<file path="src/rtl/shift_pkg.sv">
// Shared definitions for the 74LS194 command sequencer: op encodings, the queued
// command record and the decode from a command to the pins driven at the stage.
package shift_pkg;

   // Same encoding as the 74LS194 S1S0 mode pins, so an op drives the mode directly.
   typedef enum logic [1:0] {
      OpHold = 2'b00,
      OpShr  = 2'b01,
      OpShl  = 2'b10,
      OpLoad = 2'b11
   } op_e;

   typedef struct packed {
      op_e        op;
      logic [3:0] data;
      logic [2:0] len;
   } cmd_t;

   typedef struct packed {
      logic [1:0] mode;
      logic [3:0] par;
      logic       sr;
      logic       sl;
   } drive_t;

   localparam logic [0:0] StIdle = 1'b0;
   localparam logic [0:0] StRun  = 1'b1;

   localparam drive_t DriveIdle = '0;

   // A length field of zero encodes the longest run, eight cycles.
   function automatic logic [3:0] len_cycles(input logic [2:0] len);
      return (len == 3'd0) ? 4'd8 : {1'b0, len};
   endfunction

   function automatic drive_t drive_of(input cmd_t cmd);
      drive_t drv;
      drv      = DriveIdle;
      drv.mode = cmd.op;
      unique case (cmd.op)
         OpLoad:  drv.par = cmd.data;
         OpShr:   drv.sr  = cmd.data[0];
         OpShl:   drv.sl  = cmd.data[0];
         default: ;
      endcase
      return drv;
   endfunction

endpackage

</file>
<file path="src/rtl/cmd_fifo.sv">
// Command queue for the shift sequencer: circular buffer with an occupancy counter.
module cmd_fifo
   import shift_pkg::*;
#(
   parameter int unsigned DEPTH = 2
) (
   input  logic clk,
   input  logic rst,
   input  logic push,
   input  cmd_t wdata,
   input  logic pop,
   output cmd_t rdata,
   output logic empty,
   output logic full
);

   localparam int unsigned PTR_W = (DEPTH > 1) ? $clog2(DEPTH) : 1;
   localparam int unsigned CNT_W = $clog2(DEPTH + 1);

   cmd_t             mem_q [DEPTH];
   logic [PTR_W-1:0] wr_ptr_q;
   logic [PTR_W-1:0] rd_ptr_q;
   logic [CNT_W-1:0] count_q;
   logic             do_push;
   logic             do_pop;

   function automatic logic [PTR_W-1:0] ptr_inc(input logic [PTR_W-1:0] ptr);
      return (ptr == PTR_W'(DEPTH - 1)) ? '0 : ptr + PTR_W'(1);
   endfunction

   assign do_push = push & ~full;
   assign do_pop  = pop & ~empty;

   always_ff @(posedge clk) begin
      if (rst) begin
         wr_ptr_q <= '0;
         rd_ptr_q <= '0;
         count_q  <= '0;
      end else begin
         if (do_push) begin
            mem_q[wr_ptr_q] <= wdata;
            wr_ptr_q        <= ptr_inc(wr_ptr_q);
         end
         if (do_pop) begin
            rd_ptr_q <= ptr_inc(rd_ptr_q);
         end
         case ({do_push, do_pop})
            2'b10:   count_q <= count_q + CNT_W'(1);
            2'b01:   count_q <= count_q - CNT_W'(1);
            default: ;
         endcase
      end
   end

   assign rdata = mem_q[rd_ptr_q];
   assign empty = (count_q == '0);
   assign full  = (count_q == CNT_W'(DEPTH));

endmodule

</file>
<file path="src/rtl/shift_seq194.sv">
// Sequences queued mode/data commands onto a 74LS194 shift register; every pin is
// registered so each command's mode is held for exactly its cycle count.
module shift_seq194
   import shift_pkg::*;
#(
   parameter int unsigned DEPTH = 2
) (
   input  logic       clk,
   input  logic       CR,
   input  logic       cmd_valid,
   output logic       cmd_ready,
   input  logic [1:0] cmd_op,
   input  logic [3:0] cmd_data,
   input  logic [2:0] cmd_len,
   output logic       S1,
   output logic       S0,
   output logic       A,
   output logic       B,
   output logic       C,
   output logic       D,
   output logic       SR,
   output logic       SL,
   output logic       busy,
   output logic       done
);

   logic [0:0] state_q, state_d;
   logic [3:0] cnt_q, cnt_d;
   drive_t     drv_q, drv_d;
   logic       done_q, done_d;

   cmd_t new_cmd;
   cmd_t head;
   logic fifo_empty;
   logic fifo_full;
   logic push;
   logic pop;
   logic last_cycle;

   assign new_cmd = '{op: op_e'(cmd_op), data: cmd_data, len: cmd_len};

   // Ready looks only at the registered occupancy, so a full queue never accepts,
   // even on the edge that pops.
   assign cmd_ready  = ~CR & ~fifo_full;
   assign push       = cmd_valid & cmd_ready;
   assign last_cycle = (state_q == StRun) && (cnt_q == 4'd1);
   assign pop        = ~fifo_empty & ((state_q == StIdle) | last_cycle);

   cmd_fifo #(
      .DEPTH(DEPTH)
   ) u_cmd_fifo (
      .clk  (clk),
      .rst  (CR),
      .push (push),
      .wdata(new_cmd),
      .pop  (pop),
      .rdata(head),
      .empty(fifo_empty),
      .full (fifo_full)
   );

   always_comb begin
      state_d = state_q;
      cnt_d   = cnt_q;
      drv_d   = drv_q;
      done_d  = 1'b0;
      if (pop) begin
         state_d = StRun;
         cnt_d   = len_cycles(head.len);
         drv_d   = drive_of(head);
         done_d  = (len_cycles(head.len) == 4'd1);
      end else if (last_cycle) begin
         state_d = StIdle;
         cnt_d   = '0;
         drv_d   = DriveIdle;
      end else if (state_q == StRun) begin
         cnt_d  = cnt_q - 4'd1;
         done_d = (cnt_q == 4'd2);
      end
   end

   always_ff @(posedge clk) begin
      if (CR) begin
         state_q <= StIdle;
         cnt_q   <= '0;
         drv_q   <= DriveIdle;
         done_q  <= 1'b0;
      end else begin
         state_q <= state_d;
         cnt_q   <= cnt_d;
         drv_q   <= drv_d;
         done_q  <= done_d;
      end
   end

   assign {S1, S0}     = drv_q.mode;
   assign {A, B, C, D} = drv_q.par;
   assign SR           = drv_q.sr;
   assign SL           = drv_q.sl;
   assign busy         = (state_q == StRun);
   assign done         = done_q;

endmodule
</file>
<file path="config.mk">
export PLATFORM = ihp-sg13g2
export DESIGN_NAME = shift_seq194
export DESIGN_NICKNAME = d
export VERILOG_FILES = /design/src/rtl/shift_pkg.sv /design/src/rtl/cmd_fifo.sv /design/src/rtl/shift_seq194.sv
export SDC_FILE = /design/constraint.sdc
export NUM_CORES = 1
export LEC_CHECK = 0
export BUFFER_PORTS_ARGS = -buffer_cell sg13g2_buf_2
export CORE_UTILIZATION = 53
export CTS_BUF_LIST = sg13g2_buf_8
export CTS_CLUSTER_SIZE = 5
export DETAILED_ROUTE_END_ITERATION = 12
export PLACE_DENSITY = 0.79
export SKIP_CTS_REPAIR_TIMING = 1
export SLEW_MARGIN = 10
export SYNTH_ARGS = -nofsm -noshare
export SYNTH_HDL_FRONTEND = slang
export SYNTH_SLANG_ARGS = --single-unit
</file>
<file path="constraint.sdc">
create_clock -name clk -period 0.9 [get_ports clk]
set_input_delay 0.135 -clock clk [delete_from_list [all_inputs] [get_ports clk]]
set_output_delay 0.135 -clock clk [all_outputs]
set_load 0.01 [all_outputs]
</file>
<file path="ihp-sg13g2_excerpts/config.mk">
# Some lines of ihp-sg13g2/config.mk
# The design's config.mk overrides what is set with ?=.
export DONT_USE_CELLS += \
sg13g2_lgcp_1 \
sg13g2_sighold \
sg13g2_slgcp_1 \
sg13g2_dfrbp_2
export IO_PLACER_V ?= Metal2
export IO_PLACER_H ?= Metal3
export CORE_MARGIN ?= 17.5
export PLACE_DENSITY ?= 0.65
export MIN_ROUTING_LAYER    ?= Metal2
export MAX_ROUTING_LAYER    ?= Metal5
</file>
<file path="ihp-sg13g2_excerpts/tech.lef">
# Some lines of ihp-sg13g2/lef/sg13g2_tech.lef
LAYER Metal2
  TYPE ROUTING ;
  DIRECTION VERTICAL ;
  PITCH 0.48 ;
  WIDTH 0.20 ;
END Metal2
LAYER Metal3
  TYPE ROUTING ;
  DIRECTION HORIZONTAL ;
  PITCH 0.42 ;
  WIDTH 0.20 ;
END Metal3
LAYER Metal4
  TYPE ROUTING ;
  DIRECTION VERTICAL ;
  PITCH 0.48 ;
  WIDTH 0.20 ;
END Metal4
LAYER Metal5
  TYPE ROUTING ;
  DIRECTION HORIZONTAL ;
  PITCH 0.42 ;
  WIDTH 0.20 ;
END Metal5
# Some lines of ihp-sg13g2/lef/sg13g2_stdcell.lef
SITE CoreSite
  CLASS CORE ;
  SIZE 0.48 BY 3.78 ;
END CoreSite
</file>
<file path="ihp-sg13g2_excerpts/setRC.tcl">
# Some lines of ihp-sg13g2/setRC.tcl
# Resistance in kohm and capacitance in pF, per um of wire. Final timing uses extracted values instead.
set_layer_rc -layer Metal2 -resistance 2.53519E-03 -capacitance 1.69121E-04
set_layer_rc -layer Metal3 -resistance 1.54329E-03 -capacitance 1.82832E-04
set_layer_rc -layer Metal4 -resistance 6.31424E-04 -capacitance 1.66454E-04
set_layer_rc -layer Metal5 -resistance 6.84051E-04 -capacitance 8.57431E-05
set_wire_rc -signal -resistance 2.07259E-03 -capacitance 1.73072E-04
set_wire_rc -clock -resistance 2.48603E-03 -capacitance 1.44812E-04
</file>
<file path="ihp-sg13g2_excerpts/cells.lib">
/* An excerpt, not the whole library; the values are those that the flow read. Cells: for some kinds
   of gate, the type with the most instances after synthesis. Some cells of the worst setup path
   after synthesis are included. Delay tables are given for some arcs of that path. Other cells,
   attributes and tables are omitted. */
/* ihp-sg13g2/lib/sg13g2_stdcell_typ_1p20V_25C.lib */
library (sg13g2_stdcell_typ_1p20V_25C) {
  delay_model : table_lookup;
  capacitive_load_unit (1,pf);
  leakage_power_unit : "1pW";
  time_unit : "1ns";
  voltage_unit : "1V";
  nom_temperature : 25;
  nom_voltage : 1.2;
  operating_conditions (sg13g2_stdcell_typ_1p20V_25C) {
    process : 1;
    temperature : 25;
    voltage : 1.2;
  }
  lu_table_template (TIMING_DELAY_7x7ds1) {
    variable_1 : input_net_transition;
    variable_2 : total_output_net_capacitance;
  }
  cell (sg13g2_a21oi_1) {
    area : 9.072;
    cell_leakage_power : 114.477;
    pin (Y) {
      direction : "output";
      function : "!((A1*A2)+B1)";
      max_capacitance : 0.3;
    }
    pin (A1) {
      direction : "input";
      capacitance : 0.00301392;
    }
    pin (A2) {
      direction : "input";
      capacitance : 0.00304949;
    }
    pin (B1) {
      direction : "input";
      capacitance : 0.00287829;
    }
  }
  cell (sg13g2_buf_16) {
    area : 45.36;
    pin (X) {
      direction : "output";
      function : "A";
      max_capacitance : 4.8;
      timing () {
        related_pin : "A";
        timing_sense : positive_unate;
        timing_type : combinational;
        cell_fall (TIMING_DELAY_7x7ds1) {
          index_1 ("0.0186, 0.0966, 0.174, 0.3294, 0.6408, 1.263, 2.5074");
          index_2 ("0.001, 0.3744, 0.624, 1.0368, 1.728, 2.88, 4.8");
          values ( \
            "0.0631229, 0.12956, 0.165312, 0.223308, 0.320019, 0.480939, 0.749005", \
            "0.100157, 0.167888, 0.203552, 0.261638, 0.358405, 0.519348, 0.78702", \
            "0.124746, 0.194519, 0.230303, 0.288416, 0.385101, 0.546034, 0.813954", \
            "0.160312, 0.234926, 0.270804, 0.328902, 0.425571, 0.586231, 0.854067", \
            "0.208986, 0.292811, 0.329244, 0.386726, 0.482565, 0.643289, 0.910704", \
            "0.26891, 0.367907, 0.406347, 0.464199, 0.560185, 0.719694, 0.985989", \
            "0.346639, 0.465055, 0.50836, 0.569306, 0.66554, 0.826143, 1.0922" \
          );
        }
      }
    }
    pin (A) {
      direction : "input";
      capacitance : 0.0170499;
    }
  }
  cell (sg13g2_dfrbpq_1) {
    area : 48.9888;
    cell_leakage_power : 510.516;
    pin (Q) {
      direction : "output";
      function : "IQ";
      max_capacitance : 0.3;
    }
    pin (CLK) {
      direction : "input";
      capacitance : 0.00276968;
    }
    pin (D) {
      direction : "input";
      capacitance : 0.00141962;
    }
    pin (RESET_B) {
      direction : "input";
      capacitance : 0.00508666;
    }
    ff (IQ,IQN) {
      clear : "RESET_B'";
      clocked_on : "CLK";
      next_state : "D";
    }
  }
  cell (sg13g2_mux2_1) {
    area : 18.144;
    cell_leakage_power : 246.339;
    pin (X) {
      direction : "output";
      function : "(!S*A0)+(S*A1)";
      max_capacitance : 0.3;
    }
    pin (A0) {
      direction : "input";
      capacitance : 0.00278055;
    }
    pin (A1) {
      direction : "input";
      capacitance : 0.00288461;
    }
    pin (S) {
      direction : "input";
      capacitance : 0.00505031;
    }
  }
  cell (sg13g2_nand2_1) {
    area : 7.2576;
    cell_leakage_power : 81.2456;
    pin (Y) {
      direction : "output";
      function : "!(A*B)";
      max_capacitance : 0.3;
    }
    pin (A) {
      direction : "input";
      capacitance : 0.00288593;
    }
    pin (B) {
      direction : "input";
      capacitance : 0.00297812;
    }
  }
  cell (sg13g2_o21ai_1) {
    area : 9.072;
    pin (Y) {
      direction : "output";
      function : "!((A1+A2)*B1)";
      max_capacitance : 0.3;
      timing () {
        related_pin : "A2";
        timing_sense : negative_unate;
        timing_type : combinational;
        cell_rise (TIMING_DELAY_7x7ds1) {
          index_1 ("0.0186, 0.0966, 0.174, 0.3294, 0.6408, 1.263, 2.5074");
          index_2 ("0.001, 0.0234, 0.039, 0.0648, 0.108, 0.18, 0.3");
          values ( \
            "0.0584838, 0.216364, 0.323736, 0.501108, 0.797254, 1.29094, 2.11355", \
            "0.0878974, 0.251992, 0.359716, 0.537206, 0.834034, 1.32767, 2.1505", \
            "0.108542, 0.286795, 0.394957, 0.572486, 0.869307, 1.3633, 2.186", \
            "0.138326, 0.351492, 0.466028, 0.646014, 0.942668, 1.43697, 2.25916", \
            "0.182284, 0.454787, 0.590403, 0.787454, 1.09313, 1.58775, 2.4096", \
            "0.246029, 0.602823, 0.773941, 1.01491, 1.36082, 1.8818, 2.7062", \
            "0.341258, 0.812032, 1.03885, 1.34698, 1.78162, 2.39048, 3.28783" \
          );
        }
      }
    }
    pin (A1) {
      direction : "input";
      capacitance : 0.00337155;
    }
    pin (A2) {
      direction : "input";
      capacitance : 0.0033406;
    }
    pin (B1) {
      direction : "input";
      capacitance : 0.00320963;
    }
  }
  cell (sg13g2_or3_1) {
    area : 12.7008;
    pin (X) {
      direction : "output";
      function : "(A+B+C)";
      max_capacitance : 0.3;
      timing () {
        related_pin : "B";
        timing_sense : positive_unate;
        timing_type : combinational;
        cell_fall (TIMING_DELAY_7x7ds1) {
          index_1 ("0.0186, 0.0966, 0.174, 0.3294, 0.6408, 1.263, 2.5074");
          index_2 ("0.001, 0.0234, 0.039, 0.0648, 0.108, 0.18, 0.3");
          values ( \
            "0.128107, 0.203094, 0.240933, 0.300179, 0.396809, 0.556906, 0.823261", \
            "0.156272, 0.231527, 0.269774, 0.328907, 0.425563, 0.585704, 0.852069", \
            "0.177169, 0.254006, 0.292505, 0.351961, 0.448708, 0.608977, 0.87564", \
            "0.209146, 0.28931, 0.328312, 0.388304, 0.485781, 0.645965, 0.91237", \
            "0.253286, 0.340232, 0.380473, 0.440705, 0.538595, 0.699444, 0.966367", \
            "0.31122, 0.411361, 0.453286, 0.516435, 0.613602, 0.774322, 1.04102", \
            "0.38955, 0.50993, 0.557556, 0.623937, 0.725409, 0.886033, 1.15326" \
          );
        }
      }
    }
    pin (A) {
      direction : "input";
      capacitance : 0.00259423;
    }
    pin (B) {
      direction : "input";
      capacitance : 0.00252763;
    }
    pin (C) {
      direction : "input";
      capacitance : 0.00240308;
    }
  }
}
</file>
Word level (Yosys, flattened, before mapping)
Memory sizes are Yosys's and may differ from the RTL's. A register that Yosys moved wholly into a read port is not among the register bits.
Cells that the tools add are included.
{"block": "op_classes", "n_eq_ne": 9, "n_mux": 22, "bitwise": 10, "n_addsub": 5, "n_reduce_logical": 6}
{"cell": "4-bit 2-to-1 mux", "n": 5}
{"cell": "8-bit 2-to-1 mux", "n": 2}
{"cell": "1-bit 2-to-1 mux", "n": 14}
{"cell": "2-bit equality test (second input constant)", "n": 4}
{"cell": "4-bit by 1-bit equality test with 1-bit output (second input constant)", "n": 2}
{"cell": "1-bit AND", "n": 5}
{"cell": "2-bit by 1-bit equality test with 1-bit output (second input constant)", "n": 2}
{"cell": "4-bit by 2-bit equality test with 1-bit output (second input constant)", "n": 1}
{"cell": "1-bit NOT", "n": 4}
{"cell": "2-bit case mux with 2 select lines", "n": 1}
{"cell": "2-bit nonzero test", "n": 2}
{"cell": "4-bit by 1-bit subtractor with 4-bit output (second input constant)", "n": 1}
{"cell": "3-bit logical NOT", "n": 1}
{"cell": "3-bit nonzero test", "n": 1}
{"cell": "1-bit adder (second input constant)", "n": 2}
{"cell": "2-bit by 1-bit adder with 2-bit output (second input constant)", "n": 1}
{"cell": "2-bit logical NOT", "n": 1}
{"cell": "2-bit by 1-bit subtractor with 2-bit output (second input constant)", "n": 1}
{"cell": "1-bit logical AND", "n": 1}
{"cell": "1-bit bitwise OR", "n": 1}
{"block": "word_totals", "inputBits": 12, "reg_bits": 18, "elab_cells": 63, "n_memories": 1, "mem_bits_rw": 18}
{"name": "u_cmd_fifo.mem_q", "depth": 2, "word_bits": 9, "rd": 1, "rd_ports_with_merged_regs": 1, "wr": 1, "line": "cmd_fifo.sv:20", "rtl": "cmd_t mem_q [DEPTH];"}

Depth between registers and ports, before layout
{"block": "depth", "word_depth": 8, "depth_mapped": 6}

Hierarchy
From an unflattened synthesis, not the netlist that was laid out.
{"block": "unflattened", "cells_unflattened": 169, "area_unflattened_um2": 3349.3}
{"mod": "cmd_fifo", "cells_per_inst": 79, "instances": 1, "area_per_inst_um2": 1928.7}
{"mod": "shift_seq194", "cells_per_inst": 90, "instances": 1, "area_per_inst_um2": 1420.6}

Least setup slack after synthesis
No wires, ideal clock.
{"block": "synth_path", "kind": "register to register", "from": "reg cnt_q[1]", "to": "reg (tool-made name)", "path_slack_ns": -0.075, "stages_incl_launch_ff": 6, "arrival_time_ns": 0.849, "path_cell_list": "dfrbpq_1 -> buf_16 -> or3_1 -> o21ai_1 -> nand3b_1 -> a21oi_1"}
{"element": "start: declaration", "line": "shift_seq194.sv:28", "rtl": "logic [3:0] cnt_q, cnt_d;"}
{"element": "start signal: assignment", "line": "shift_seq194.sv:90", "rtl": "cnt_q <= cnt_d;"}

The excerpt's cells in the synthesized netlist
{"cell_type": "dfrbpq_1", "n": 37, "total_area_um2": 1812.6}
{"cell_type": "mux2_1", "n": 25, "total_area_um2": 453.6}
{"cell_type": "a21oi_1", "n": 12, "total_area_um2": 108.9}
{"cell_type": "nand2_1", "n": 10, "total_area_um2": 72.6}
{"cell_type": "o21ai_1", "n": 7, "total_area_um2": 63.5}
{"cell_type": "or3_1", "n": 3, "total_area_um2": 38.1}
{"cell_type": "buf_16", "n": 1, "total_area_um2": 45.4}
{"cell_type": "other types (23)", "n": 78, "total_area_um2": 760.0}
{"cell_type": "all cells", "n": 173, "total_area_um2": 3354.6}

Cell delays on the worst setup path before layout
No wires, ideal clock.
{"block": "synth_launch", "kind": "register to register", "launch_clk_at_ns": 0.0000}
{"cell_type": "dfrbpq_1", "pins": "CLK->Q", "edges": "rise->fall", "input_slew_ns": 0.0000, "output_load_pF": 0.0168, "arc_delay_ns": 0.1839}
{"cell_type": "buf_16", "pins": "A->X", "edges": "fall->fall", "input_slew_ns": 0.0597, "output_load_pF": 0.0307, "arc_delay_ns": 0.0880}
{"cell_type": "or3_1", "pins": "B->X", "edges": "fall->fall", "input_slew_ns": 0.0231, "output_load_pF": 0.0091, "arc_delay_ns": 0.1569}
{"cell_type": "o21ai_1", "pins": "A2->Y", "edges": "fall->rise", "input_slew_ns": 0.0527, "output_load_pF": 0.0180, "arc_delay_ns": 0.1932}
{"cell_type": "nand3b_1", "pins": "B->Y", "edges": "rise->fall", "input_slew_ns": 0.2114, "output_load_pF": 0.0060, "arc_delay_ns": 0.1408}
{"cell_type": "a21oi_1", "pins": "A2->Y", "edges": "fall->rise", "input_slew_ns": 0.0982, "output_load_pF": 0.0014, "arc_delay_ns": 0.0860}
{"block": "synth_capture", "arrival_time_ns": 0.8487, "t_required_ns": 0.7738, "path_slack_ns": -0.0749}

==> flow_summary.toml <==
[route]
drt-metal2-wl_mm = 3.22
drtPass1Iterations = 4
drt_iter0_drc = 100
ant_nets = 0
avgRoutedWirePerCell_um = 20.5
drc_errors = 0
viasPerCell = 5.24
wl_mm = 5.80
wl_metal3_mm = 2.48
dr.max_layer_used = "Metal4"
metal4WireLength_um = 106
vias = 1483

[cells_and_area]
diodes = 0
nFillCells = 257
areaGrowthSynthToFinish_pct = 34.1
regArea_um2 = 1830
multi_input_area_um2 = 1490
fin_util = 0.752
nNetsFinal = 290
drive_above_1_share = 0.279

[global_routing]
antenna_found_initial = 0
grt_max_degree = 9
track_usage = 0.0627
grt_pass1_wl_mm = 8.86
grt_pass1_vias = 1531
grt-ovfl-total = 0

[power_and_ir_drop]
power.switching_uw = 982
clockPowerShare = 0.248
p_seq_frac = 0.576
p_sw_frac = 0.203
power_density_nw_per_um2 = 1070
power.internal_uw = 3850
p_leak_uw = 0.124
p_comb_frac = 0.175
ir_drop_mv = 7.95

[worst_setup_path]
regToRegStartpoint = "cnt_q[1]$_SDFFE_PP0P_"
cpMaxStageDelayCell = "dfrbpq_2"
worst-path-buf-inv = 1
max_stage_delay_ns = 0.19
cp.required_ns = 0.94
crit_fanout = 3
critPathLaunchType = "flop"
rr_worst_depth = 5
startpoint = "cnt_q[1]$_SDFFE_PP0P_"
rrSetupSlack_ns = -0.07
cp.depth = 5
crit_arrival_ns = 1.01
critPathCaptureType = "flop"
critPathKind = "reg2reg"
crit_chain = "or3_1, o21ai_1, buf_2, nand3b_1, a21oi_1"
critPathTopFamily = "simple AND/OR/NAND/NOR gates"

[sta]
hold_viol = 0
fin_worst_skew_ns = 0.00221
fin_crit_sh = 1.07
drv_fanout = 0
min_period_ns = 0.965
slew_headroom = 0.933
clock.fmax_mhz = 1040
finalSetupViolCount = 19
rsz0062_at_grt = "true"
worst_pin_slew_ns = 0.168
drv_slew = 0
final.setup.worst_slack_ns = -0.0654

[logic_synthesis]
synthMuxAreaShare = 0.135
syn_inst = 173
synthXorXnorAreaFrac = 0.00865
synth.most_common_cell = "dfrbpq_1"
synth.area.top_cells = "dfrbpq_1 54%, mux2_1 14%, a21oi_1 3.2%"
synth_ff_type = "dfrbpq_1"
ys_top_cells_by_count = "37 x dfrbpq_1, 25 x mux2_1, 12 x a21oi_1, 10 x nand2_1, 9 x nor2b_1"
synthSimpleGateAreaFrac = 0.166
avgSynthCellArea_um2 = 19.4
synth_comb_area_leader = "simple AND/OR/NAND/NOR gates"
synth_top_area_share = 0.540
synth_area_um2 = 3350
synth_warnings = 1
yosysTopAreaCell = "dfrbpq_1"
ys_seq_area_frac = 0.540
synth-seq-cells = 37
yosysUniqueCellTypes = 30
synth_compound_area_frac = 0.104

[clocking]
clock_sinks = 37
cts_root_buf = "buf_8"
worstSkewPairLatency_ns = 0.17
htree_levels = 3
cts_buffers = 9
clk_pin_slew_ns = 0.03
cts_tree = "done"
clockBufferDepth = 2

[placed_design]
place_ws_ns = -0.0804
port_buffers = 22
place_hpwl_mm = 4.32
place_congestion = 0.470

[flow_run]
drv_cap = 0

[outcome]
status = "complete, but fails checks"
violations = "negative setup slack"

[die]
nWellTaps = 0
coreArea_um2 = 5990
start_util = 0.560
pin_count = 23
fp-row-count = 20
dieArea_um2 = 13100
fp.dieH_um = 115
die_x_um = 115

[worst_hold_path]
hold_class = "in2reg"
[metrics by stage]
stage                     hold slack, ns  instances  power [uW]  instance area [um2]  setup TNS (ns)
final                              0.164        283        4830                 4500          -0.724
after global routing               0.156        283        5060                 4500           -2.18
after CTS                          0.149        275        4760                 4280           -1.59
after detailed placement           0.278        259        3550                 4030           -1.24
after global placement             0.273        259        3530                 4030          -0.629
after floorplan                    0.264        209        3310                 3640          -0.200
[kinds of logic (layout without fill, tap and decap cells)]
group,Yosys count,in the layout
AOI/OAI and AO/OA,33,33
xor gates and xnor gates,2,2
buffers and inverters,15,89
DFF,37,37
muxes,25,25
other,1,37
and+or+nand+nor,60,60
[cell type report]
| class | count | share of cell area |
|---|---|---|
| inverters | 5 | 0.00645 |
| clock buffers | 9 | 0.0472 |
| tie cells | 37 | 0.0597 |
| multi-input cells | 120 | 0.331 |
| clock inverters | 7 | 0.00847 |
| repair buffers | 68 | 0.141 |
| flip-flops and latches | 37 | 0.406 |
[worst register-to-register path, stage by stage, from the launching register on]
cell and delay (ns):
dfrbpq_2 0.19, or3_1 0.16, o21ai_1 0.12, buf_2 0.12, nand3b_1 0.14, a21oi_1 0.10
[flip-flops by register name, summed over array words and instances, names as in the netlist, named ones only]
register             cells
u_cmd_fifo.mem_q        18
cnt_q                    4
u_cmd_fifo.count_q       2
A                        1
B                        1
C                        1
D                        1
S0                       1
S1                       1
SL                       1
SR                       1
busy                     1
done                     1
u_cmd_fifo.rd_ptr_q      1
u_cmd_fifo.wr_ptr_q      1
[layout by cell type (no fill, tap or decap), types with 4 or more instances in the layout]
cell type,synthesis,routed
tiehi,1,37
buf_1,4,28
nor3_1,8,6
dfrbpq_2,0,7
nand2_1,10,7
a21o_1,5,5
nor2_1,8,6
o21ai_1,7,7
dfrbpq_1,37,30
a21oi_2,1,4
a21oi_1,12,9
buf_2,5,34
mux2_1,25,25
nor2b_1,9,6
a22oi_1,5,5
buf_8,0,13
inv_1,5,11
[worst min path at each step]
stage	end	cells past startpoint	slack, ns	startpoint
after global routing	u_cmd_fifo.mem_q[1][8]$_DFFE_PP_	2	0.16	cmd_op[1]
after global placement	B$_SDFFE_PP0P_	2	0.27	B$_SDFFE_PP0P_
after CTS	u_cmd_fifo.count_q[1]$_SDFFE_PP0P_	2	0.15	CR
final	u_cmd_fifo.mem_q[0][5]$_DFFE_PP_	2	0.16	cmd_data[2]
after detailed placement	C$_SDFFE_PP0P_	2	0.28	C$_SDFFE_PP0P_
after floorplan	u_cmd_fifo.mem_q[0][0]$_DFFE_PP_	1	0.26	cmd_len[0]
[power groups by stage]
stage	sequential (uW)	clock (uW)	combinational (uW)
2_1_floorplan	2750	0	555
3_3_place_gp	2790	0	741
3_5_place_dp	2790	0	758
4_1_cts	2780	1220	762
5_1_grt	2820	1300	940
6_report	2790	1200	847
[metal layers]
metal,track usage,vias to the layer above
Metal5,0,-
Metal4,0,0
Metal3,0.102,22
Metal2,0.155,635
Metal1,-,826
Note: power is estimated with default switching activity, not from simulation.
